This run uses the ASAP7 PDK with modified .lib files. The gates' delay, capacitance and power values were changed, so the results differ from those of the original ASAP7. The other PDK files (.lef, .gds, wire RC) are unchanged.

==> config.mk <==
export PLATFORM = asap7
export DESIGN_NAME = mips_muldiv_unit
export DESIGN_NICKNAME = d
export VERILOG_FILES = /design/src/rtl/mips_muldiv_unit_pkg.sv /design/src/rtl/mips_muldiv_unit_iter_core.sv /design/src/rtl/mips_muldiv_unit.sv
export SDC_FILE = /design/constraint.sdc
export NUM_CORES = 1
export LEC_CHECK = 0
export ABC_AREA = 1
export BC_NLDM_LIB_FILES = /design/modified/asap7sc7p5t_AO_RVT_FF_nldm_211120.lib /design/modified/asap7sc7p5t_INVBUF_RVT_FF_nldm_220122.lib /design/modified/asap7sc7p5t_OA_RVT_FF_nldm_211120.lib /design/modified/asap7sc7p5t_SIMPLE_RVT_FF_nldm_211120.lib /design/modified/asap7sc7p5t_SEQ_RVT_FF_nldm_220123.lib
export BUFFER_PORTS_ARGS = -buffer_cell BUFx2_ASAP7_75t_R
export CAP_MARGIN = 20
export CORE_UTILIZATION = 55
export CORNER = BC
export DETAILED_ROUTE_END_ITERATION = 8
export PLACE_DENSITY = 0.75
export SLEW_MARGIN = 40
export SYNTH_ARGS = -nofsm -noshare
export SYNTH_HDL_FRONTEND = slang
export SYNTH_SLANG_ARGS = --single-unit
==> constraint.sdc <==
# times in ps, capacitances in fF
create_clock -name CLK -period 490 [get_ports CLK]
set_input_delay 147 -clock CLK [delete_from_list [all_inputs] [get_ports CLK]]
set_output_delay 147 -clock CLK [all_outputs]
set_load 3 [all_outputs]
==> src/rtl/mips_muldiv_unit_pkg.sv <==
// rtl/mips_muldiv_unit_pkg.sv - op encodings, FSM state codes and width default for the mul/div unit
package mips_muldiv_unit_pkg;

  localparam int MD_WIDTH_DEFAULT = 32;

  typedef enum logic [2:0] {
    MD_MULT  = 3'd0,
    MD_MULTU = 3'd1,
    MD_DIV   = 3'd2,
    MD_DIVU  = 3'd3,
    MD_MTHI  = 3'd4,
    MD_MTLO  = 3'd5
  } md_op_e;

  typedef enum logic [1:0] {
    ST_IDLE = 2'd0,
    ST_RUN  = 2'd1,
    ST_FIX  = 2'd2
  } md_state_e;

  function automatic logic md_op_signed(input logic [2:0] op);
    return (op == MD_MULT) || (op == MD_DIV);
  endfunction

endpackage

==> src/rtl/mips_muldiv_unit_iter_core.sv <==
// rtl/mips_muldiv_unit_iter_core.sv - one shift-add multiply or restoring-divide step
// Multiply keeps the multiplier in acc low half; divide keeps the dividend/quotient there.
module mips_muldiv_unit_iter_core #(
  parameter int WIDTH = 32
) (
  input  logic                 div_mode_i,
  input  logic [2*WIDTH-1:0]   acc_i,
  input  logic [WIDTH:0]       rem_i,
  input  logic [WIDTH-1:0]     opb_i,
  output logic [2*WIDTH-1:0]   acc_o,
  output logic [WIDTH:0]       rem_o
);

  logic [WIDTH:0] sum;
  logic [WIDTH:0] shifted;
  logic [WIDTH:0] diff;

  assign sum     = {1'b0, acc_i[2*WIDTH-1:WIDTH]} + (acc_i[0] ? {1'b0, opb_i} : '0);
  assign shifted = {rem_i[WIDTH-1:0], acc_i[WIDTH-1]};
  assign diff    = shifted - {1'b0, opb_i};

  always_comb begin
    acc_o = acc_i;
    rem_o = rem_i;
    if (div_mode_i) begin
      // diff MSB clear means the trial subtraction did not underflow
      if (!diff[WIDTH]) begin
        rem_o = diff;
        acc_o = {acc_i[2*WIDTH-1:WIDTH], acc_i[WIDTH-2:0], 1'b1};
      end else begin
        rem_o = shifted;
        acc_o = {acc_i[2*WIDTH-1:WIDTH], acc_i[WIDTH-2:0], 1'b0};
      end
    end else begin
      acc_o = {sum, acc_i[WIDTH-1:1]};
    end
  end

endmodule

==> src/rtl/mips_muldiv_unit.sv <==
// rtl/mips_muldiv_unit.sv - iterative MIPS multiply/divide unit owning HI/LO
// MULDIV_FAST_MULT_EN: multiply completes in one cycle with '*'; divide stays iterative.
module mips_muldiv_unit
  import mips_muldiv_unit_pkg::*;
#(
  parameter int WIDTH = MD_WIDTH_DEFAULT
) (
  input  logic             CLK,
  input  logic             RST,
  input  logic             start,
  input  logic [2:0]       op,
  input  logic [WIDTH-1:0] rs_val,
  input  logic [WIDTH-1:0] rt_val,
  output logic             busy,
  output logic             done,
  output logic [WIDTH-1:0] hi,
  output logic [WIDTH-1:0] lo
);

  localparam int CW = $clog2(WIDTH);

  md_state_e          state_q, state_d;
  logic [CW-1:0]      cnt_q, cnt_d;
  logic [2*WIDTH-1:0] acc_q, acc_d;
  logic [WIDTH:0]     rem_q, rem_d;
  logic [WIDTH-1:0]   opb_q, opb_d;
  logic               div_q, div_d;
  logic               sa_q, sa_d;
  logic               sb_q, sb_d;
  logic               dz_q, dz_d;
  logic [WIDTH-1:0]   hi_q, hi_d;
  logic [WIDTH-1:0]   lo_q, lo_d;
  logic               done_q, done_d;

  logic               sign_a, sign_b;
  logic [WIDTH-1:0]   mag_a, mag_b;
  logic [2*WIDTH-1:0] acc_step;
  logic [WIDTH:0]     rem_step;
  logic [2*WIDTH-1:0] prod_fix;
  logic [WIDTH-1:0]   quo, rem;

  assign sign_a = md_op_signed(op) & rs_val[WIDTH-1];
  assign sign_b = md_op_signed(op) & rt_val[WIDTH-1];
  assign mag_a  = sign_a ? -rs_val : rs_val;
  assign mag_b  = sign_b ? -rt_val : rt_val;

  assign prod_fix = (sa_q ^ sb_q) ? -acc_q : acc_q;
  assign quo      = acc_q[WIDTH-1:0];
  assign rem      = rem_q[WIDTH-1:0];

`ifdef MULDIV_FAST_MULT_EN
  logic [2*WIDTH-1:0] ext_a, ext_b, fast_prod;
  assign ext_a     = md_op_signed(op) ? {{WIDTH{rs_val[WIDTH-1]}}, rs_val} : {{WIDTH{1'b0}}, rs_val};
  assign ext_b     = md_op_signed(op) ? {{WIDTH{rt_val[WIDTH-1]}}, rt_val} : {{WIDTH{1'b0}}, rt_val};
  assign fast_prod = ext_a * ext_b;
`endif

  mips_muldiv_unit_iter_core #(.WIDTH(WIDTH)) u_core (
    .div_mode_i (div_q),
    .acc_i      (acc_q),
    .rem_i      (rem_q),
    .opb_i      (opb_q),
    .acc_o      (acc_step),
    .rem_o      (rem_step)
  );

  always_comb begin
    state_d = state_q;
    cnt_d   = cnt_q;
    acc_d   = acc_q;
    rem_d   = rem_q;
    opb_d   = opb_q;
    div_d   = div_q;
    sa_d    = sa_q;
    sb_d    = sb_q;
    dz_d    = dz_q;
    hi_d    = hi_q;
    lo_d    = lo_q;
    done_d  = 1'b0;
    case (state_q)
      ST_IDLE: begin
        if (start) begin
          case (op)
            MD_MULT, MD_MULTU: begin
`ifdef MULDIV_FAST_MULT_EN
              {hi_d, lo_d} = fast_prod;
              done_d       = 1'b1;
`else
              state_d = ST_RUN;
              cnt_d   = '0;
              div_d   = 1'b0;
              sa_d    = sign_a;
              sb_d    = sign_b;
              dz_d    = 1'b0;
              acc_d   = {{WIDTH{1'b0}}, mag_b};
              rem_d   = '0;
              opb_d   = mag_a;
`endif
            end
            MD_DIV, MD_DIVU: begin
              state_d = ST_RUN;
              cnt_d   = '0;
              div_d   = 1'b1;
              sa_d    = sign_a;
              sb_d    = sign_b;
              dz_d    = (rt_val == '0);
              acc_d   = {{WIDTH{1'b0}}, mag_a};
              rem_d   = '0;
              opb_d   = mag_b;
            end
            MD_MTHI: hi_d = rs_val;
            MD_MTLO: lo_d = rs_val;
            default: ;
          endcase
        end
      end
      ST_RUN: begin
        acc_d = acc_step;
        rem_d = rem_step;
        cnt_d = cnt_q + 1'b1;
        if (cnt_q == CW'(WIDTH - 1)) state_d = ST_FIX;
      end
      ST_FIX: begin
        state_d = ST_IDLE;
        done_d  = 1'b1;
        if (div_q) begin
          // remainder follows the dividend sign, which also returns rs_val on divide by zero
          lo_d = dz_q ? '1 : ((sa_q ^ sb_q) ? -quo : quo);
          hi_d = sa_q ? -rem : rem;
        end else begin
          {hi_d, lo_d} = prod_fix;
        end
      end
      default: state_d = ST_IDLE;
    endcase
  end

  always_ff @(posedge CLK) begin
    if (!RST) begin
      state_q <= ST_IDLE;
      cnt_q   <= '0;
      acc_q   <= '0;
      rem_q   <= '0;
      opb_q   <= '0;
      div_q   <= 1'b0;
      sa_q    <= 1'b0;
      sb_q    <= 1'b0;
      dz_q    <= 1'b0;
      hi_q    <= '0;
      lo_q    <= '0;
      done_q  <= 1'b0;
    end else begin
      state_q <= state_d;
      cnt_q   <= cnt_d;
      acc_q   <= acc_d;
      rem_q   <= rem_d;
      opb_q   <= opb_d;
      div_q   <= div_d;
      sa_q    <= sa_d;
      sb_q    <= sb_d;
      dz_q    <= dz_d;
      hi_q    <= hi_d;
      lo_q    <= lo_d;
      done_q  <= done_d;
    end
  end

  assign busy = (state_q != ST_IDLE);
  assign done = done_q;
  assign hi   = hi_q;
  assign lo   = lo_q;

endmodule

==> asap7_excerpts/config.mk <==
# Some lines of asap7/config.mk
# A value set with ?= is a default, which the design's own settings replace.
export DONT_USE_CELLS          = *x1p*_ASAP7* *xp*_ASAP7*
export DONT_USE_CELLS          += SDF* ICG*
export IO_PLACER_H             ?= M4
export IO_PLACER_V             ?= M5
export MIN_ROUTING_LAYER       ?= M2
export MIN_CLK_ROUTING_LAYER   ?= M4
export MAX_ROUTING_LAYER       ?= M7
==> asap7_excerpts/tech.lef <==
# Some lines of asap7/lef/asap7_tech_1x_201209.lef
LAYER M1
  TYPE ROUTING ;
  DIRECTION VERTICAL ;
  PITCH 0.036 ;
  WIDTH 0.018 ;
END M1
LAYER M2
  TYPE ROUTING ;
  DIRECTION HORIZONTAL ;
  WIDTH 0.018 ;
  PITCH 0.045 0.036 ;
END M2
LAYER M3
  TYPE ROUTING ;
  DIRECTION VERTICAL ;
  PITCH 0.036 ;
  WIDTH 0.018 ;
END M3
LAYER M4
  TYPE ROUTING ;
  DIRECTION HORIZONTAL ;
  PITCH 0.048 ;
  WIDTH 0.024 ;
END M4
LAYER M5
  TYPE ROUTING ;
  DIRECTION VERTICAL ;
  PITCH 0.048 ;
  WIDTH 0.024 ;
END M5
LAYER M6
  TYPE ROUTING ;
  DIRECTION HORIZONTAL ;
  PITCH 0.064 ;
  WIDTH 0.032 ;
END M6
LAYER M7
  TYPE ROUTING ;
  DIRECTION VERTICAL ;
  PITCH 0.064 ;
  WIDTH 0.032 ;
  TYPE ROUTING ;
  DIRECTION VERTICAL ;
END M7
# Some lines of asap7/lef/asap7sc7p5t_28_R_1x_220121a.lef
SITE asap7sc7p5t
  CLASS CORE ;
  SIZE 0.054 BY 0.270 ;
END asap7sc7p5t
==> asap7_excerpts/setRC.tcl <==
# Some lines of asap7/setRC.tcl
# Resistance in kohm and capacitance in fF, per um of wire. Final timing uses extracted values instead.
set_layer_rc -layer M2 -resistance 4.62311E-02 -capacitance 1.84542E-01
set_layer_rc -layer M3 -resistance 3.63251E-02 -capacitance 1.53955E-01
set_layer_rc -layer M4 -resistance 2.03083E-02 -capacitance 1.89434E-01
set_layer_rc -layer M5 -resistance 1.93005E-02 -capacitance 1.71593E-01
set_layer_rc -layer M6 -resistance 1.18619E-02 -capacitance 1.76146E-01
set_layer_rc -layer M7 -resistance 1.25311E-02 -capacitance 1.47030E-01
set_wire_rc -signal -resistance 3.23151E-02 -capacitance 1.73323E-01
set_wire_rc -clock -resistance 5.13971E-02 -capacitance 1.44549E-01
==> asap7_excerpts/modified/cells.lib <==
/* modified .lib (not the original values) */
/* An excerpt, not the whole library; the values are the modified ones that the flow read. Cells:
   for some kinds of gate, the type with the most total area after synthesis of run 1. Some cells of
   the worst setup path after layout of run 1 are included. Delay tables are given for some arcs of
   that path, cut to the rows and columns near its slews and loads. Further tables are examples,
   with their first few index points only. All files have the units and conditions of the first.
   Everything else is left out. */
/* /design/modified/asap7sc7p5t_AO_RVT_FF_nldm_211120.lib (modified) */
library (asap7sc7p5t_AO_RVT_FF_nldm_211120) {
  delay_model : table_lookup;
  capacitive_load_unit (1,ff);
  leakage_power_unit : "1pW";
  time_unit : "1ps";
  voltage_unit : "1V";
  nom_voltage : 0.77;
  lu_table_template (delay_template_7x7_x1) {
    variable_1 : input_net_transition;
    variable_2 : total_output_net_capacitance;
  }
  power_lut_template (power_template_7x7_x1) {
    variable_1 : input_transition_time;
    variable_2 : total_output_net_capacitance;
  }
  cell (AO21x1_ASAP7_75t_R) {
    area : 0.08748;
    leakage_power () {
      value : 67.2524;
    }
    pin (Y) {
      direction : output;
      function : "(A1 * A2) + (B)";
      internal_power () {
        related_pin : "B";
        when : "(!A1 * !A2)";
        rise_power (power_template_7x7_x1) {
          index_1 ("5, 10");
          index_2 ("0.72, 1.44, 2.88");
          values ( \
            "0.0934222, 0.0978173, 0.101629", \
            "0.0889365, 0.092553, 0.096498" \
          );
        }
      }
    }
    pin (A1) {
      direction : input;
      capacitance : 0.545607;
    }
    pin (A2) {
      direction : input;
      capacitance : 0.558072;
    }
    pin (B) {
      direction : input;
      capacitance : 0.558327;
    }
  }
  cell (AOI21x1_ASAP7_75t_R) {
    area : 0.11664;
    pin (Y) {
      direction : output;
      function : "(!A1 * !B) + (!A2 * !B)";
      timing () {
        related_pin : "A2";
        timing_sense : negative_unate;
        timing_type : combinational;
        cell_rise (delay_template_7x7_x1) {
          index_1 ("5, 10");
          index_2 ("0.72, 1.44");
          values ( \
            "4.54557, 5.66276", \
            "5.26528, 6.39768" \
          );
        }
      }
    }
    pin (A1) {
      direction : input;
      capacitance : 1.09102;
    }
    pin (A2) {
      direction : input;
      capacitance : 0.958998;
    }
    pin (B) {
      direction : input;
      capacitance : 1.09263;
    }
  }
}
/* /design/modified/asap7sc7p5t_INVBUF_RVT_FF_nldm_220122.lib (modified) */
library (asap7sc7p5t_INVBUF_RVT_FF_nldm_211120) {
  lu_table_template (delay_template_7x7_x1) {
    variable_1 : input_net_transition;
    variable_2 : total_output_net_capacitance;
  }
  cell (BUFx2_ASAP7_75t_R) {
    area : 0.0729;
    leakage_power () {
      value : 102.635;
    }
    pin (Y) {
      direction : output;
      function : "A";
      timing () {
        related_pin : "A";
        timing_sense : positive_unate;
        timing_type : combinational;
        cell_fall (delay_template_7x7_x1) {
          index_1 ("5, 10, 20");
          index_2 ("2.88, 5.76");
          values ( \
            "9.51935, 11.8468", \
            "10.5195, 12.8291", \
            "12.4314, 14.7427" \
          );
        }
      }
    }
    pin (A) {
      direction : input;
      capacitance : 0.634746;
    }
  }
  cell (INVx1_ASAP7_75t_R) {
    area : 0.04374;
    leakage_power () {
      value : 37.8348;
    }
    pin (Y) {
      direction : output;
      function : "!A";
      timing () {
        related_pin : "A";
        timing_sense : negative_unate;
        timing_type : combinational;
        cell_rise (delay_template_7x7_x1) {
          index_1 ("5, 10");
          index_2 ("2.88, 5.76");
          values ( \
            "10.7198, 18.1288", \
            "12.3364, 19.784" \
          );
        }
      }
    }
    pin (A) {
      direction : input;
      capacitance : 0.690553;
    }
  }
}
/* /design/modified/asap7sc7p5t_OA_RVT_FF_nldm_211120.lib (modified) */
library (asap7sc7p5t_OA_RVT_FF_nldm_211120) {
  lu_table_template (delay_template_7x7_x1) {
    variable_1 : input_net_transition;
    variable_2 : total_output_net_capacitance;
  }
  cell (OA21x2_ASAP7_75t_R) {
    area : 0.10206;
    leakage_power () {
      value : 111.289;
    }
    pin (Y) {
      direction : output;
      function : "(A1 * B) + (A2 * B)";
      timing () {
        related_pin : "A1";
        timing_sense : positive_unate;
        timing_type : combinational;
        cell_rise (delay_template_7x7_x1) {
          index_1 ("10, 20");
          index_2 ("1.44, 2.88");
          values ( \
            "14.4939, 16.6391", \
            "16.8685, 18.9916" \
          );
        }
      }
    }
    pin (A1) {
      direction : input;
      capacitance : 0.618357;
    }
    pin (A2) {
      direction : input;
      capacitance : 0.64849;
    }
    pin (B) {
      direction : input;
      capacitance : 0.636321;
    }
  }
}
/* /design/modified/asap7sc7p5t_SIMPLE_RVT_FF_nldm_211120.lib (modified) */
library (asap7sc7p5t_SIMPLE_RVT_FF_nldm_250407) {
  lu_table_template (delay_template_7x7) {
    variable_1 : input_net_transition;
    variable_2 : total_output_net_capacitance;
  }
  power_lut_template (power_template_7x7) {
    variable_1 : input_transition_time;
    variable_2 : total_output_net_capacitance;
  }
  cell (AND2x2_ASAP7_75t_R) {
    area : 0.08748;
    cell_leakage_power : 64.8865;
    leakage_power () {
      value : 64.8865;
    }
    pin (Y) {
      direction : output;
      function : "(A * B)";
    }
    pin (A) {
      direction : input;
      capacitance : 0.520285;
    }
    pin (B) {
      direction : input;
      capacitance : 0.53085;
    }
  }
  cell (AND3x1_ASAP7_75t_R) {
    area : 0.08748;
    pin (Y) {
      direction : output;
      function : "(A * B * C)";
      timing () {
        related_pin : "B";
        timing_sense : positive_unate;
        timing_type : combinational;
        cell_rise (delay_template_7x7) {
          index_1 ("20, 40, 80");
          index_2 ("11.52, 23.04");
          values ( \
            "32.453, 52.0842", \
            "34.465, 54.1049", \
            "37.1842, 56.9291" \
          );
        }
      }
    }
    pin (A) {
      direction : input;
      capacitance : 0.601056;
    }
    pin (B) {
      direction : input;
      capacitance : 0.563451;
    }
    pin (C) {
      direction : input;
      capacitance : 0.593784;
    }
  }
  cell (FAx1_ASAP7_75t_R) {
    area : 0.20412;
    cell_leakage_power : 164.336;
    leakage_power () {
      value : 164.336;
    }
    pin (CON) {
      direction : output;
      function : "(!A * !B) + (!A * !CI) + (!B * !CI)";
      timing () {
        related_pin : "A";
        timing_sense : negative_unate;
        timing_type : combinational;
        cell_rise (delay_template_7x7) {
          index_1 ("5, 10, 20");
          index_2 ("0.72, 1.44");
          values ( \
            "9.12997, 11.5869", \
            "10.0103, 12.4755", \
            "11.6206, 14.0856" \
          );
        }
      }
    }
    pin (SN) {
      direction : output;
      function : "(A * B * !CI) + (A * !B * CI) + (!A * B * CI) + (!A * !B * !CI)";
    }
    pin (A) {
      direction : input;
      capacitance : 2.47237;
    }
    pin (B) {
      direction : input;
      capacitance : 2.7128;
    }
    pin (CI) {
      direction : input;
      capacitance : 1.99806;
    }
  }
  cell (NAND2x1_ASAP7_75t_R) {
    area : 0.08748;
    cell_leakage_power : 95.6599;
    leakage_power () {
      value : 95.6599;
    }
    pin (Y) {
      direction : output;
      function : "(!A) + (!B)";
      timing () {
        related_pin : "A";
        timing_sense : negative_unate;
        timing_type : combinational;
        cell_rise (delay_template_7x7) {
          index_1 ("5, 10");
          index_2 ("0.72, 1.44");
          values ( \
            "4.57541, 5.75675", \
            "5.54245, 6.73084" \
          );
        }
      }
      internal_power () {
        related_pin : "B";
        rise_power (power_template_7x7) {
          index_1 ("5, 10");
          index_2 ("0.72, 1.44");
          values ( \
            "0.160575, 0.17556", \
            "0.146454, 0.159455" \
          );
        }
      }
    }
    pin (A) {
      direction : input;
      capacitance : 1.10056;
    }
    pin (B) {
      direction : input;
      capacitance : 1.10216;
    }
  }
  cell (NOR2x1_ASAP7_75t_R) {
    area : 0.08748;
    cell_leakage_power : 61.011;
    leakage_power () {
      value : 61.011;
    }
    pin (Y) {
      direction : output;
      function : "(!A * !B)";
      timing () {
        related_pin : "A";
        timing_sense : negative_unate;
        timing_type : combinational;
        cell_rise (delay_template_7x7) {
          index_1 ("5, 10, 20");
          index_2 ("0.72, 1.44");
          values ( \
            "6.38392, 8.16131", \
            "7.53061, 9.36473", \
            "9.00791, 11.1947" \
          );
        }
      }
    }
    pin (A) {
      direction : input;
      capacitance : 1.10033;
    }
    pin (B) {
      direction : input;
      capacitance : 1.11523;
    }
  }
  cell (OR2x2_ASAP7_75t_R) {
    area : 0.08748;
    cell_leakage_power : 81.1672;
    leakage_power () {
      value : 81.1672;
    }
    pin (Y) {
      direction : output;
      function : "(A) + (B)";
      timing () {
        related_pin : "B";
        timing_sense : positive_unate;
        timing_type : combinational;
        cell_fall (delay_template_7x7) {
          index_1 ("80, 160");
          index_2 ("1.44, 2.88, 5.76");
          values ( \
            "23.7908, 25.7812, 28.9965", \
            "30.4119, 32.6016, 35.9738" \
          );
        }
      }
    }
    pin (A) {
      direction : input;
      capacitance : 0.465036;
    }
    pin (B) {
      direction : input;
      capacitance : 0.463354;
    }
  }
  cell (XOR2x2_ASAP7_75t_R) {
    area : 0.16038;
    cell_leakage_power : 127.753;
    leakage_power () {
      value : 127.753;
    }
    pin (Y) {
      direction : output;
      function : "(A * !B) + (!A * B)";
      timing () {
        related_pin : "A";
        timing_sense : non_unate;
        timing_type : combinational;
        cell_rise (delay_template_7x7) {
          index_1 ("5, 10");
          index_2 ("1.44, 2.88, 5.76");
          values ( \
            "13.6131, 15.1367, 17.7302", \
            "14.4778, 16.0038, 18.5968" \
          );
        }
      }
    }
    pin (A) {
      direction : input;
      capacitance : 1.07549;
    }
    pin (B) {
      direction : input;
      capacitance : 1.16828;
    }
  }
}
/* /design/modified/asap7sc7p5t_SEQ_RVT_FF_nldm_220123.lib (modified) */
library (asap7sc7p5t_SEQ_RVT_FF_nldm_220123) {
  lu_table_template (delay_template_7x7) {
    variable_1 : input_net_transition;
    variable_2 : total_output_net_capacitance;
  }
  power_lut_template (passive_power_template_7x1) {
    variable_1 : input_transition_time;
  }
  cell (DFFHQNx1_ASAP7_75t_R) {
    area : 0.2916;
    leakage_power () {
      value : 135.628;
    }
    pin (QN) {
      direction : output;
      function : "IQN";
      timing () {
        related_pin : "CLK";
        timing_sense : non_unate;
        timing_type : rising_edge;
        cell_rise (delay_template_7x7) {
          index_1 ("5, 10");
          index_2 ("0.72, 1.44, 2.88");
          values ( \
            "27.679, 30.4107, 34.877", \
            "28.9688, 31.6678, 36.1392" \
          );
        }
      }
    }
    pin (CLK) {
      direction : input;
      capacitance : 0.584651;
      internal_power () {
        when : "(!D * !QN)";
        fall_power (passive_power_template_7x1) {
          index_1 ("5, 10");
          values ( \
            "0.562052, 0.557515" \
          );
        }
      }
    }
    pin (D) {
      direction : input;
      capacitance : 0.695912;
    }
    ff (IQN,IQNN) {
      clocked_on : "CLK";
      next_state : "!D";
    }
  }
}
Results with the modified .lib:
Word level (Yosys, flattened, before mapping)
Cells that the tools add are included.
{ "word_totals": {"ramBits": 0, "ff_bits": 204, "mem_bits_ro": 0, "latch_bits": 0, "n_memories": 0, "output_inout_bits": 66} }
{ "classes": {"n_eq_ne": 16, "order_cmp": 0, "shifts": 0, "add_sub_neg": 8, "bitwise": 3, "reduce_logical": 20, "mul": 0, "n_div": 0, "muxes": 36} }
{ "op_table": {"columns": ["cell", "count"], "rows": [
  ["32-bit two-way mux", 16],
  ["32-bit one-hot mux with 2 select lines", 4],
  ["64-bit one-hot mux with 2 select lines", 2],
  ["64-bit two-way mux", 3],
  ["32-bit negator", 4],
  ["64-bit negator", 1],
  ["32-bit by 33-bit adder with 33-bit output", 1],
  ["33-bit by 32-bit subtractor with 33-bit output", 1],
  ["32-bit logical NOT", 1],
  ["3-bit AND reduction", 7],
  ["5-bit two-way mux", 2],
  ["2-bit inequality test (second input constant)", 5],
  ["5-bit one-hot mux with 2 select lines", 1],
  ["4-bit AND reduction", 2],
  ["2-bit nonzero test", 4],
  ["3-bit by 2-bit == test with 1-bit output (second input constant)", 2],
  ["3-bit == test (second input constant)", 2],
  ["2-bit two-way mux", 3],
  ["5-bit by 1-bit adder with 5-bit output (second input constant)", 1],
  ["5-bit == test (second input constant)", 1],
  ["2-bit by 1-bit inequality test with 1-bit output (second input constant)", 2],
  ["1-bit one-hot mux with 2 select lines", 2],
  ["2-bit one-hot mux with 2 select lines", 1],
  ["2-bit OR reduction", 2],
  ["other kinds (11)", 13]
]} }

Longest topological paths before layout
Gate-level depths: netlist of run 1.
{ "depth": {"word_depth": 7, "depth_mapped": 15, "ltp_nobuf": 14} }

Cells and area by module
From an unflattened synthesis of run 1, not the netlist that was laid out.
{ "hier_totals": {"cells_unflattened": 3278, "area_unflattened_um2": 353.652} }
{ "by_module_without_submodules": {"columns": ["module", "n_inst", "area_per_inst_um2", "seq_area_each_um2", "cells_per_inst"], "rows": [
  ["mips_muldiv_unit", 1, 234.315, 59.778, 2049],
  ["mips_muldiv_unit_iter_core", 1, 119.337, 0.000, 1229]
]} }

Least setup slack after synthesis of run 1
Ideal clock, no wire load.
{ "synth_timing": {"path_type": "input-to-reg", "start": "in rt_val[1]", "end": "reg opb_q[22]", "path_buffers": 0, "required_ps": 477.6, "setup_time_ps": 12.4, "setup_slack_ps": 212.6, "cell_stages": 10, "arrival_time_ps": 264.9, "path_cell_list": "INVx1 -> AND3x1 -> AND3x1 -> AND3x2 -> AND3x1 -> NAND2x1 -> AOI21x1 -> XOR2x2 -> OR2x2 -> AOI21x1"} }
{ "synth_via": {"elab_chain_cells": 3} }
{ "synth_rtl": {"columns": ["element", "line", "source"], "rows": [
  ["start: declaration", "mips_muldiv_unit.sv:13", "input logic [WIDTH-1:0] rt_val,"],
  ["32-bit negator", "mips_muldiv_unit.sv:45", "assign mag_b = sign_b ? -rt_val : rt_val;"],
  ["32-bit two-way mux", "mips_muldiv_unit.sv:45", null],
  ["32-bit one-hot mux with 2 select lines", "mips_muldiv_unit.sv:83", "case (op)"],
  ["end signal: assignment", "mips_muldiv_unit.sv:157", "opb_q <= opb_d;"],
  ["end: declaration", "mips_muldiv_unit.sv:26", "logic [WIDTH-1:0] opb_q, opb_d;"]
]} }
Every way passes these cells.
A chain may end at the register's enable or synchronous reset.

Worst setup path in the final report of run 1
{ "layout_timing": {"start": "in op[0]", "end": "reg acc_q[3]"} }
{ "layout_via": {"elab_chain_cells": 7, "word_cells_on_any_way": 16, "classes_between": "eq/ne (4); mux (5); bitwise (2); reduce/logical (5)"} }
{ "layout_rtl": {"columns": ["element", "line", "source"], "rows": [
  ["start: declaration", "mips_muldiv_unit.sv:11", "input logic [2:0] op,"],
  ["3-bit by 2-bit == test with 1-bit output or 3-bit logical NOT (tied branches)", "mips_muldiv_unit_pkg.sv:22, mips_muldiv_unit.sv:83", null],
  ["1-bit logical OR", "mips_muldiv_unit_pkg.sv:22", "return (op == MD_MULT) || (op == MD_DIV);"],
  ["1-bit AND (on tied branches)", "mips_muldiv_unit.sv:42, mips_muldiv_unit.sv:43", null],
  ["32-bit two-way mux (on tied branches)", "mips_muldiv_unit.sv:44, mips_muldiv_unit.sv:45", null],
  ["64-bit one-hot mux with 2 select lines", "mips_muldiv_unit.sv:83", null],
  ["64-bit two-way mux", "mips_muldiv_unit.sv:82", "if (start) begin"],
  ["64-bit one-hot mux with 2 select lines", "mips_muldiv_unit.sv:80", "case (state_q)"],
  ["end signal: assignment", "mips_muldiv_unit.sv:142", "acc_q <= '0;"],
  ["end signal: assignment", "mips_muldiv_unit.sv:155", "acc_q <= acc_d;"],
  ["end: declaration", "mips_muldiv_unit.sv:24", "logic [2*WIDTH-1:0] acc_q, acc_d;"]
]} }
Several ways; a longest one is shown, not always the timed one. The select of a mux whose other input is x is not followed.

The excerpt's cells in the synthesized netlist of run 1
{ "synth_cells_by_type": {"columns": ["cell", "count", "total_area_um2"], "rows": [
  ["DFFHQNx1", 204, 59.486],
  ["AO21x1", 386, 33.767],
  ["AOI21x1", 276, 32.193],
  ["NAND2x1", 313, 27.381],
  ["AND2x2", 236, 20.645],
  ["XOR2x2", 99, 15.878],
  ["INVx1", 348, 15.222],
  ["NOR2x1", 125, 10.935],
  ["AND3x1", 122, 10.673],
  ["OA21x2", 97, 9.900],
  ["BUFx2", 131, 9.550],
  ["OR2x2", 22, 1.925],
  ["FAx1", 1, 0.204],
  ["types not in the excerpt (33)", 509, 67.155],
  ["all cells", 2869, 314.913]
]} }

Worst setup path after layout of run 1, arc by arc
With extracted wires. A load is pins plus wire; the timer also models wire resistance, so a delay can differ from the table's value at that load.
{ "layout_path_start": {"path_type": "input-to-reg", "port_arrival_ps": 147.0} }
{ "layout_path_arcs": {"columns": ["cell", "pins", "edge_in_out", "wire_delay_in_ps", "in_slew_ps", "fanout", "load_fF", "arc_delay_ps", "t_out_ps"], "rows": [
  ["BUFx2", "A -> Y", "fall -> fall", 0.0, 0.1, 3, 3.97, 9.0, 156.1],
  ["INVx1", "A -> Y", "fall -> rise", 0.9, 9.1, 3, 4.70, 16.1, 173.1],
  ["AND3x1", "B -> Y", "rise -> rise", 1.6, 31.2, 19, 20.34, 46.2, 220.9],
  ["INVx1", "A -> Y", "rise -> fall", 1.2, 86.3, 20, 18.87, 68.6, 290.7],
  ["OR2x2", "B -> Y", "fall -> fall", 1.3, 109.7, 1, 1.17, 25.8, 317.9],
  ["XOR2x2", "A -> Y", "fall -> rise", 0.1, 7.8, 2, 1.71, 14.3, 332.3],
  ["INVx1", "A -> Y", "rise -> fall", 0.2, 5.8, 1, 1.04, 5.5, 338.0],
  ["AOI21x1", "A2 -> Y", "fall -> rise", 0.1, 6.9, 1, 0.98, 5.2, 343.3],
  ["OA21x2", "A1 -> Y", "rise -> rise", 0.2, 10.4, 1, 1.02, 13.9, 357.4]
]} }
{ "layout_path_end": {"arrival_time_ps": 357.5, "required_ps": 521.7, "setup_slack_ps": 164.3} }

Results with the modified .lib:
==> impl_metrics.yaml, run 1 <==
cells_and_area:
  nNetsFinal: 2954
  area_delta_synth_final_pct: 3.320
  num_antenna_cells: 0
  fillers: 2952
  drive_above_1_share_pct: 25.42
grt:
  grt_max_degree: 68
  grt_pass1_vias: 23040
  grt_pass1_wl_um: 14100
  grt_overflow: 0
  grt_usage_pct: 17.05
clock_network:
  tritoncts: "done"
  postCtsSetupBuffers: 0
  holdBufCountCts: 0
  cts_sinks: 204
  clockRootBuffer: "BUFx8"
  path_clk_slew_ps: 10
  clkLatencyLatePin_ps: 42
  cts_htree_levels: 1
  clockBufferDepth: 3
  post_cts_resized: 0
  cts_made_buffers: 14
timing:
  maxSlewViolCount: 0
  maxSlewHeadroom_pct: 45.00
  holdWs_ps: 32.43
  fmax_mhz: 3070
  fin_crit_ps: 325.7
  layout_setup_ws_ps: 164.3
  tightest_slew_ps: 176.0
  tns_ps: 0
  final.period_utilization_pct: 66.48
  finalClockSkew_ps: 6.332
  hold_violations: 0
  finalSetupViolCount: 0
  rsz0062_at_grt: "no"
worst_setup_path:
  cp_max_fo: 20
  critPathCaptureType: "flip-flop"
  reg2reg_slack_ps: 183
  rr_worst_depth: 12
  worstPathRequired_ps: 522
  r2r_end: "acc_q[55]"
  timing.rr.start: "acc_q[0]"
  criticalPathCategory: "input port to flip-flop"
  worstPathArrival_ps: 357
  crit_path_start_kind: "input port"
logic_synthesis:
  synth_top_cell_by_area: "DFFHQNx1"
  synth_fp_nets: 2940
  ys.flop_type: "DFFHQNx1"
  yosysWarnings: 1
  yosysTopAreaCellShare_pct: 18.89
  synth_top_cells_by_area: "DFFHQNx1 (19%), AO21x1 (11%), AOI21x1 (10%), NAND2x1 (8.7%), AND2x2 (6.6%)"
  synth.distinct_cells: 46
  postSynthAreaPerCell_um2: 0.1098
  synth-seq-cells: 204
  synth_cells: 2869
  async_flop_share_pct: 0
  seq_area_frac_synth_pct: 18.89
  syn-cell-area_um2: 314.9
min_path:
  hold_end: "hi[0]"
  min_from: "hi[0]"
  hold_path_class: "flip-flop to flip-flop"
  hold_path_depth: 1
routing:
  wl_m2_um: 3309
  wl_per_cell_um: 3.231
  drc_errors: 0
  drt-total-wl_um: 9911
  dr_wl_m4_um: 1903
  vias: 27460
  routed-wl-m3_um: 4336
  ant_nets: 0
  viasPerCell: 8.953
  dr.max_layer_used: "M7"
  drtIter0Drc: 677
  drt_pass1_iterations: 7
placement:
  portBuffers: 135
  place.gp.congestion: 0.6842
  post-dp-hpwl_um: 7832
  dp_slack_ps: 126.5
power:
  p_leak_uw: 0.2100
  vdd_drop_max_mv: 2.573
  p_per_area_nw_per_um2: 5118
flow_run:
  drv_cap: 0
die:
  die_h_um: 25.93
  chipWidth_um: 25.93
  start_util_pct: 55.53
  row_count: 88
  coreArea_um2: 567.1
  die-area_um2: 672.3
  io_pins: 136
outcome:
  status: "complete, no violations"
[registers in the layout (all words and copies together) (netlist names)]
| register | cells |
|---|---|
| lo | 32 |
| opb_q | 32 |
| done | 1 |
| state_q | 2 |
| sb_q | 1 |
| cnt_q | 5 |
| dz_q | 1 |
| acc_q | 64 |
| rem_q | 32 |
| div_q | 1 |
| hi | 32 |
| sa_q | 1 |
[cell type report]
class	count	area (um2)	area share, %
multi-input cells	2155	227.9	70.05
flip-flops and latches	204	59.49	18.28
inverters	356	15.72	4.831
repair buffers	152	11.50	3.536
clock buffers	22	5.380	1.654
well taps	176	5.132	1.577
clock inverters	2	0.2187	0.06722
[report_power, final]
| part | switching (uW) | internal, uW | total, uW |
|---|---|---|---|
| clock | 276 | 173 | 450 |
| combinational | 444 | 216 | 660 |
| sequential | 43.8 | 512 | 556 |
[critical path: stages]
cell and delay (ps):
BUFx2 9, INVx1 16, AND3x1 46, INVx1 69, OR2x2 26, XOR2x2 14
INVx1 6, AOI21x1 5, OA21x2 14
[placed cells by master (no fill, tap or decap), types with 34 or more instances in the layout]
cell type and n:
AND2x2 236, AND3x1 122, AND4x1 59, AO21x1 386, AO22x1 74, AOI21x1 276
BUFx2 138, DFFHQNx1 204, INVx1 347, NAND2x1 313, NAND3x1 34, NOR2x1 125
OA21x2 97, OAI21x1 81, XNOR2x2 57, XOR2x2 99
[cells in the mapped netlist (59+ instances only)]
| library cell | instances |
|---|---|
| AND3x1 | 122 |
| AO21x1 | 386 |
| AOI21x1 | 276 |
| AND2x2 | 236 |
| AND4x1 | 59 |
| BUFx2 | 131 |
| OAI21x1 | 81 |
| NOR2x1 | 125 |
| AO22x1 | 74 |
| DFFHQNx1 | 204 |
| NAND2x1 | 313 |
| OA21x2 | 97 |
| XOR2x2 | 99 |
| INVx1 | 348 |
[how the worst max path moves through the flow]
stage                         start   endpoint  slack [ps]  depth (start not counted)
after floorplan           rt_val[1]  opb_q[22]         213                         10
after global placement        op[2]   acc_q[3]         129                          9
after detailed placement      op[2]   acc_q[3]         126                          9
after CTS                     op[2]   acc_q[3]         171                          9
after global routing          op[2]  opb_q[29]         159                          9
final                         op[0]   acc_q[3]         164                          9
[metal layers]
layer | vias to the layer above | track usage, %
M7 | - | 0.1415
M6 | 4 | 0.01860
M5 | 22 | 3.543
M4 | 290 | 9.448
M3 | 2790 | 31.11
M2 | 14620 | 39.54
M1 | 9737 | -
[per-stage QoR]
stage	power [uW]	utilization, %	cell area (um2)	instances
after global placement	1203	56.34	319.5	3042
after CTS	1646	57.37	325.4	3067
after detailed placement	1210	56.39	319.8	3043
after floorplan	1097	-	314.9	2869
after global routing	1696	57.37	325.4	3067
final	1665	57.37	325.4	3067
[kinds of logic after synthesis]
group	Yosys count	synth area share (%)
compound gates	1026	35.62
flops	204	18.89
xor+xnor	161	8.223
simple gates	966	28.43
buf+inv	510	8.732
fa+ha+maj	2	0.1065
Note: power is estimated with default switching activity, not from simulation.
==> run 2: changes to the inputs <==
ABC_AREA = 0   (was 1)
clock period = 331 ps   (was 490 ps; I/O delays follow)
Results with the modified .lib:
==> run 2 against run 1 <==
- wire length is 15% lower
- hold slack improved by 2.9 ps
- clock power is 54% higher
- combinational power rose by 35%
- area after synthesis down 4.5%
==> impl_metrics.yaml, run 2 <==
cells_and_area:
  layout_commonest_cell: "XNOR2x2"
  nNetsFinal: 2649
  num_antenna_cells: 0
  drive_above_1_share_pct: 43.71
  largest_reg_flops: 64
  top_register: "acc_q"
  area_delta_synth_final_pct: 3.356
  post-route-util_pct: 57.36
  fillers: 2818
  most-common-layout-cells: "XNOR2x2 (232), OA211x2 (228), INVx1 (227)"
worst_setup_path:
  worstPathArrival_ps: 316
  r2r_end: "rem_q[4]"
  reg2reg_slack_ps: 44
  cp-endpoint: "rem_q[4]"
  crit_path_start_kind: "flip-flop"
  cp-startpoint: "opb_q[0]"
  rr_worst_depth: 12
  worstPathRequired_ps: 360
  criticalPathCategory: "flip-flop to flip-flop"
  timing.rr.start: "opb_q[0]"
  cp_max_fo: 37
  critPathCaptureType: "flip-flop"
clock_network:
  postCtsSetupBuffers: 0
  tritoncts: "done"
  cts_sinks: 204
  clockRootBuffer: "BUFx8"
  cts_made_buffers: 14
  clkLatencyLatePin_ps: 43
  holdBufCountCts: 0
  clockBufferDepth: 3
  cts_htree_levels: 1
  post_cts_resized: 0
  path_clk_slew_ps: 12
routing:
  vias: 24670
  drc_errors: 0
  drtIter0Drc: 719
  drt-total-wl_um: 8454
  drt_pass1_iterations: 4
  wl_per_cell_um: 3.066
  viasPerCell: 8.947
  ant_nets: 0
grt:
  grt_overflow: 0
  grt_util_m3_pct: 29.45
  busiest_layer: "M2"
  grtUsagem2_pct: 36.41
  grt_pass1_wl_um: 12280
  grt.m4_usage_pct: 6.200
  grt_max_degree: 135
  grt_pass1_vias: 20830
  grt_usage_pct: 15.24
power:
  p_total_uw: 2445
  vdd_drop_max_mv: 3.900
  p_leak_uw: 0.2107
  p_per_area_nw_per_um2: 7868
logic_synthesis:
  synthTopCellsByCount: "XNOR2x2 (232), INVx1 (228), OA211x2 (228), AO21x1 (216)"
  synth_top_cells_by_area: "DFFHQNx1 (20%), XNOR2x2 (12%), OA211x2 (8.8%), AO21x1 (6.3%), NAND2x1 (5.6%)"
  async_flop_share_pct: 0
  synth_fp_nets: 2661
  yosysTopAreaCellShare_pct: 19.79
  synth.most_common_cell: "XNOR2x2"
  seq_area_frac_synth_pct: 19.79
  ys.flop_type: "DFFHQNx1"
  postSynthAreaPerCell_um2: 0.1161
  synth-seq-cells: 204
  syn-cell-area_um2: 300.6
  yosysWarnings: 1
  synth_top_cell_by_area: "DFFHQNx1"
  synth_cells: 2590
  synth.distinct_cells: 35
timing:
  maxSlewHeadroom_pct: 39.65
  tns_ps: 0
  rsz0062_at_grt: "no"
  hold_violations: 0
  finalClockSkew_ps: 7.119
  holdWs_ps: 35.33
  finalSetupViolCount: 0
  maxSlewViolCount: 0
  final.period_utilization_pct: 86.62
  layout_setup_ws_ps: 44.27
  tightest_slew_ps: 193.1
  fin_crit_ps: 286.7
  fmax_mhz: 3488
die:
  coreArea_um2: 541.7
  die_h_um: 25.38
  row_count: 86
  die-area_um2: 644.1
  start_util_pct: 55.50
  io_pins: 136
  chipWidth_um: 25.38
min_path:
  min_from: "cnt_q[4]"
  hold_path_depth: 2
  hold_path_class: "flip-flop to flip-flop"
flow_run:
  drv_cap: 0
placement:
  dp_slack_ps: 10.53
  post-dp-hpwl_um: 6511
  portBuffers: 135
  place.gp.congestion: 0.6337
outcome:
  status: "complete, no violations"
-- run 2: worst min-delay path by stage --
stage / endpoint / slack [ps]
6_report: cnt_q[4] / 35
5_1_grt: cnt_q[4] / 37
4_1_cts: cnt_q[4] / 35
3_5_place_dp: cnt_q[4] / 35
3_3_place_gp: cnt_q[4] / 33
2_1_floorplan: cnt_q[4] / 33
-- run 2: kinds of logic (layout without fill, tap and decap cells) --
logic type	count (synthesis)	count (layout)	synth area share, %
fa+ha+maj	40	40	1.770
simple gates	850	850	25.51
compound gates	787	787	29.89
xor+xnor	277	277	14.78
buf+inv	432	427	8.264
flops	204	204	19.79
-- run 2: worst max-delay path, stage by stage (launching register included) --
cell      delay, ps
DFFHQNx1         47
INVx1            12
AND2x2           12
FAx1             16
MAJx2            15
OA211x2          20
OA31x2           24
OA21x2           18
AO211x2          14
XNOR2x2          24
AND2x2           22
XNOR2x2          11
OAI22x1           8
-- run 2: report_power, final --
part | total (uW) | internal [uW] | switching (uW) | leakage (uW)
clock | 693 | 257 | 437 | 0.00673
combinational | 890 | 354 | 536 | 0.174
sequential | 861 | 771 | 90.3 | 0.0301
-- run 2: layout make-up --
class                      instances  area [um2]  share of cell area, %
tap                              172       5.016                  1.614
multi-input combinational       1954       216.3                  69.61
inverter                         228       9.987                  3.214
clock inverter                     6       1.152                 0.3707
timing repair buffer             176       13.72                  4.416
clock buffer                      17       5.045                  1.624
sequential                       204       59.50                  19.15
-- run 2: through the flow --
stage,std cells,cell area (um2)
floorplan,2590,300.6
global placement,2734,304.5
detailed placement,2734,304.5
CTS,2757,310.7
global route,2757,310.7
finish,2757,310.7
-- run 2: metal layers --
metal	wire (um)	vias to the layer above	part of all wire (%)
M1	-	8988	-
M7	0	-	0
M4	1382	164	16
M5	170	10	2.0
M2	2993	13330	35
M3	3895	2170	46
M6	13	0	0.15
==> run 3: changes to the inputs <==
SYNTH_HIERARCHICAL = 1   (was default)
SYNTH_MINIMUM_KEEP_SIZE = 0   (was default)
Results with the modified .lib:
==> run 3 against run 2 <==
- total power shrank 5.7%
- hold slack worse by 5.7 ps
- cell count grew 9.4%
- count of clock-buffer cells in the layout fell by 1
- critical path type unchanged
- critical endpoint is now acc_q[0]
- largest cell class unchanged
- largest power group unchanged
==> impl_metrics.yaml, run 3 <==
die:
  chipWidth_um: 26.22
  die-area_um2: 687.5
  io_pins: 136
  row_count: 89
  die_h_um: 26.22
  start_util_pct: 55.50
  coreArea_um2: 581.3
cells_and_area:
  largest_reg_flops: 64
  area_delta_synth_final_pct: 2.897
  fillers: 3105
  most-common-layout-cells: "INVx1 (309), AO21x1 (291), AND2x2 (273)"
  multi_input_area_um2: 233.3
  layout_commonest_cell: "INVx1"
  nNetsFinal: 2906
  num_antenna_cells: 0
  ff_latch_area_um2: 59.49
  drive_above_1_share_pct: 43.09
  top_register: "acc_q"
routing:
  ant_nets: 0
  drt_pass1_iterations: 4
  vias: 28300
  drt-total-wl_um: 9623
  drc_errors: 0
  drtIter0Drc: 908
  wl_per_cell_um: 3.191
  viasPerCell: 9.383
timing:
  finalClockSkew_ps: 4.911
  tns_ps: 0
  layout_setup_ws_ps: 38.48
  tightest_slew_ps: 195.8
  hold_violations: 0
  fin_crit_ps: 292.5
  rsz0062_at_grt: "no"
  maxSlewViolCount: 0
  finalSetupViolCount: 0
  fmax_mhz: 3419
  maxSlewHeadroom_pct: 38.82
  final.period_utilization_pct: 88.38
clock_network:
  cts_htree_levels: 1
  postCtsSetupBuffers: 0
  clkLatencyLatePin_ps: 40
  holdBufCountCts: 0
  clockRootBuffer: "BUFx8"
  tritoncts: "done"
  cts_sinks: 204
  clockBufferDepth: 3
  cts_made_buffers: 13
  path_clk_slew_ps: 12
  post_cts_resized: 0
flow_run:
  drv_cap: 0
grt:
  grt_usage_pct: 15.84
  busiest_layer: "M2"
  grt_pass1_vias: 23420
  grt_overflow: 0
  grt_util_m3_pct: 30.14
  grt.m4_usage_pct: 5.837
  grt_max_degree: 82
  grt_pass1_wl_um: 13830
  grtUsagem2_pct: 38.25
outcome:
  status: "complete, no violations"
power:
  vdd_drop_max_mv: 3.967
  p_per_area_nw_per_um2: 6946
  p_total_uw: 2306
  p_leak_uw: 0.2298
worst_setup_path:
  crit_path_start_kind: "flip-flop"
  cp_slowest_stage_delay_ps: 42
  path_cells: "INVx1, INVx1, FAx1, MAJx2, MAJx2, AOI21x1, AOI21x1, AO32x1, OA21x2, NOR2x1, AND2x2, AO21x1, AO222x2, AND2x2"
  critPathCaptureType: "flip-flop"
  worstPathRequired_ps: 364
  worstPathArrival_ps: 325
  criticalPathCategory: "flip-flop to flip-flop"
  critPathSlowestCell: "NOR2x1"
  cp_max_fo: 22
placement:
  dp_slack_ps: 45.20
  place.gp.congestion: 0.6615
  post-dp-hpwl_um: 7442
  portBuffers: 135
logic_synthesis:
  yosysWarnings: 33
  synth_cells: 2842
  syn-cell-area_um2: 322.6
  synth_fp_nets: 2914
  postSynthAreaPerCell_um2: 0.1135
min_path:
  hold_path_class: "flip-flop to flip-flop"
==> run 3: worst max-delay path: cells and delay by family, from the launching register on <==
kind / cells / cell delay (ps)
AOI/OAI and AO/OA: 6 / 84
and+or+nand+nor: 3 / 71
adders and majority gates: 3 / 46
buffers and inverters: 2 / 39
DFF: 1 / 38
==> run 3: area by class of cell <==
type / count / share of cell area (%)
Tap cell: 178 / 1.563
Multi-Input combinational cell: 2108 / 70.28
Clock inverter: 3 / 0.2240
Clock buffer: 16 / 1.313
Inverter: 318 / 4.229
Sequential cell: 204 / 17.92
Timing Repair Buffer: 189 / 4.475
==> run 3: report_power, final <==
| group | leakage (uW) | internal (uW) | total [uW] | switching, uW |
|---|---|---|---|---|
| sequential | 0.0302 | 754 | 781 | 27.1 |
| clock | 0.00538 | 215 | 610 | 394 |
| combinational | 0.194 | 352 | 915 | 563 |
| total | 0.230 | 1320 | 2310 | 984 |
==> run 3: final timing paths <==
| kind | slack (ps) | cells after the start | to | startpoint |
|---|---|---|---|---|
| min reg2reg | 30 | 1 | opb_q[4] | opb_q[4] |
| max | 38 | 14 | acc_q[0] | rem_q[0] |
| max reg2reg | 38 | 14 | acc_q[0] | rem_q[0] |
| min | 30 | 1 | opb_q[4] | opb_q[4] |
==> run 3: metal layers <==
metal	vias to the layer above	routed length [um]
M3	2993	4347
M6	2	18
M2	15040	3257
M4	232	1723
M1	10020	-
M7	-	3
M5	13	273
==> run 3: stage by stage <==
step	hold WS (ps)	cell area [um2]	cells	util, %
3_5_place_dp	29.37	326.9	2997	56.23
5_1_grt	31.37	332.0	3016	57.11
4_1_cts	29.78	332.0	3016	57.11
3_3_place_gp	29.49	326.9	2997	56.23
6_report	29.64	332.0	3016	57.11
2_1_floorplan	28.48	322.6	2842	-
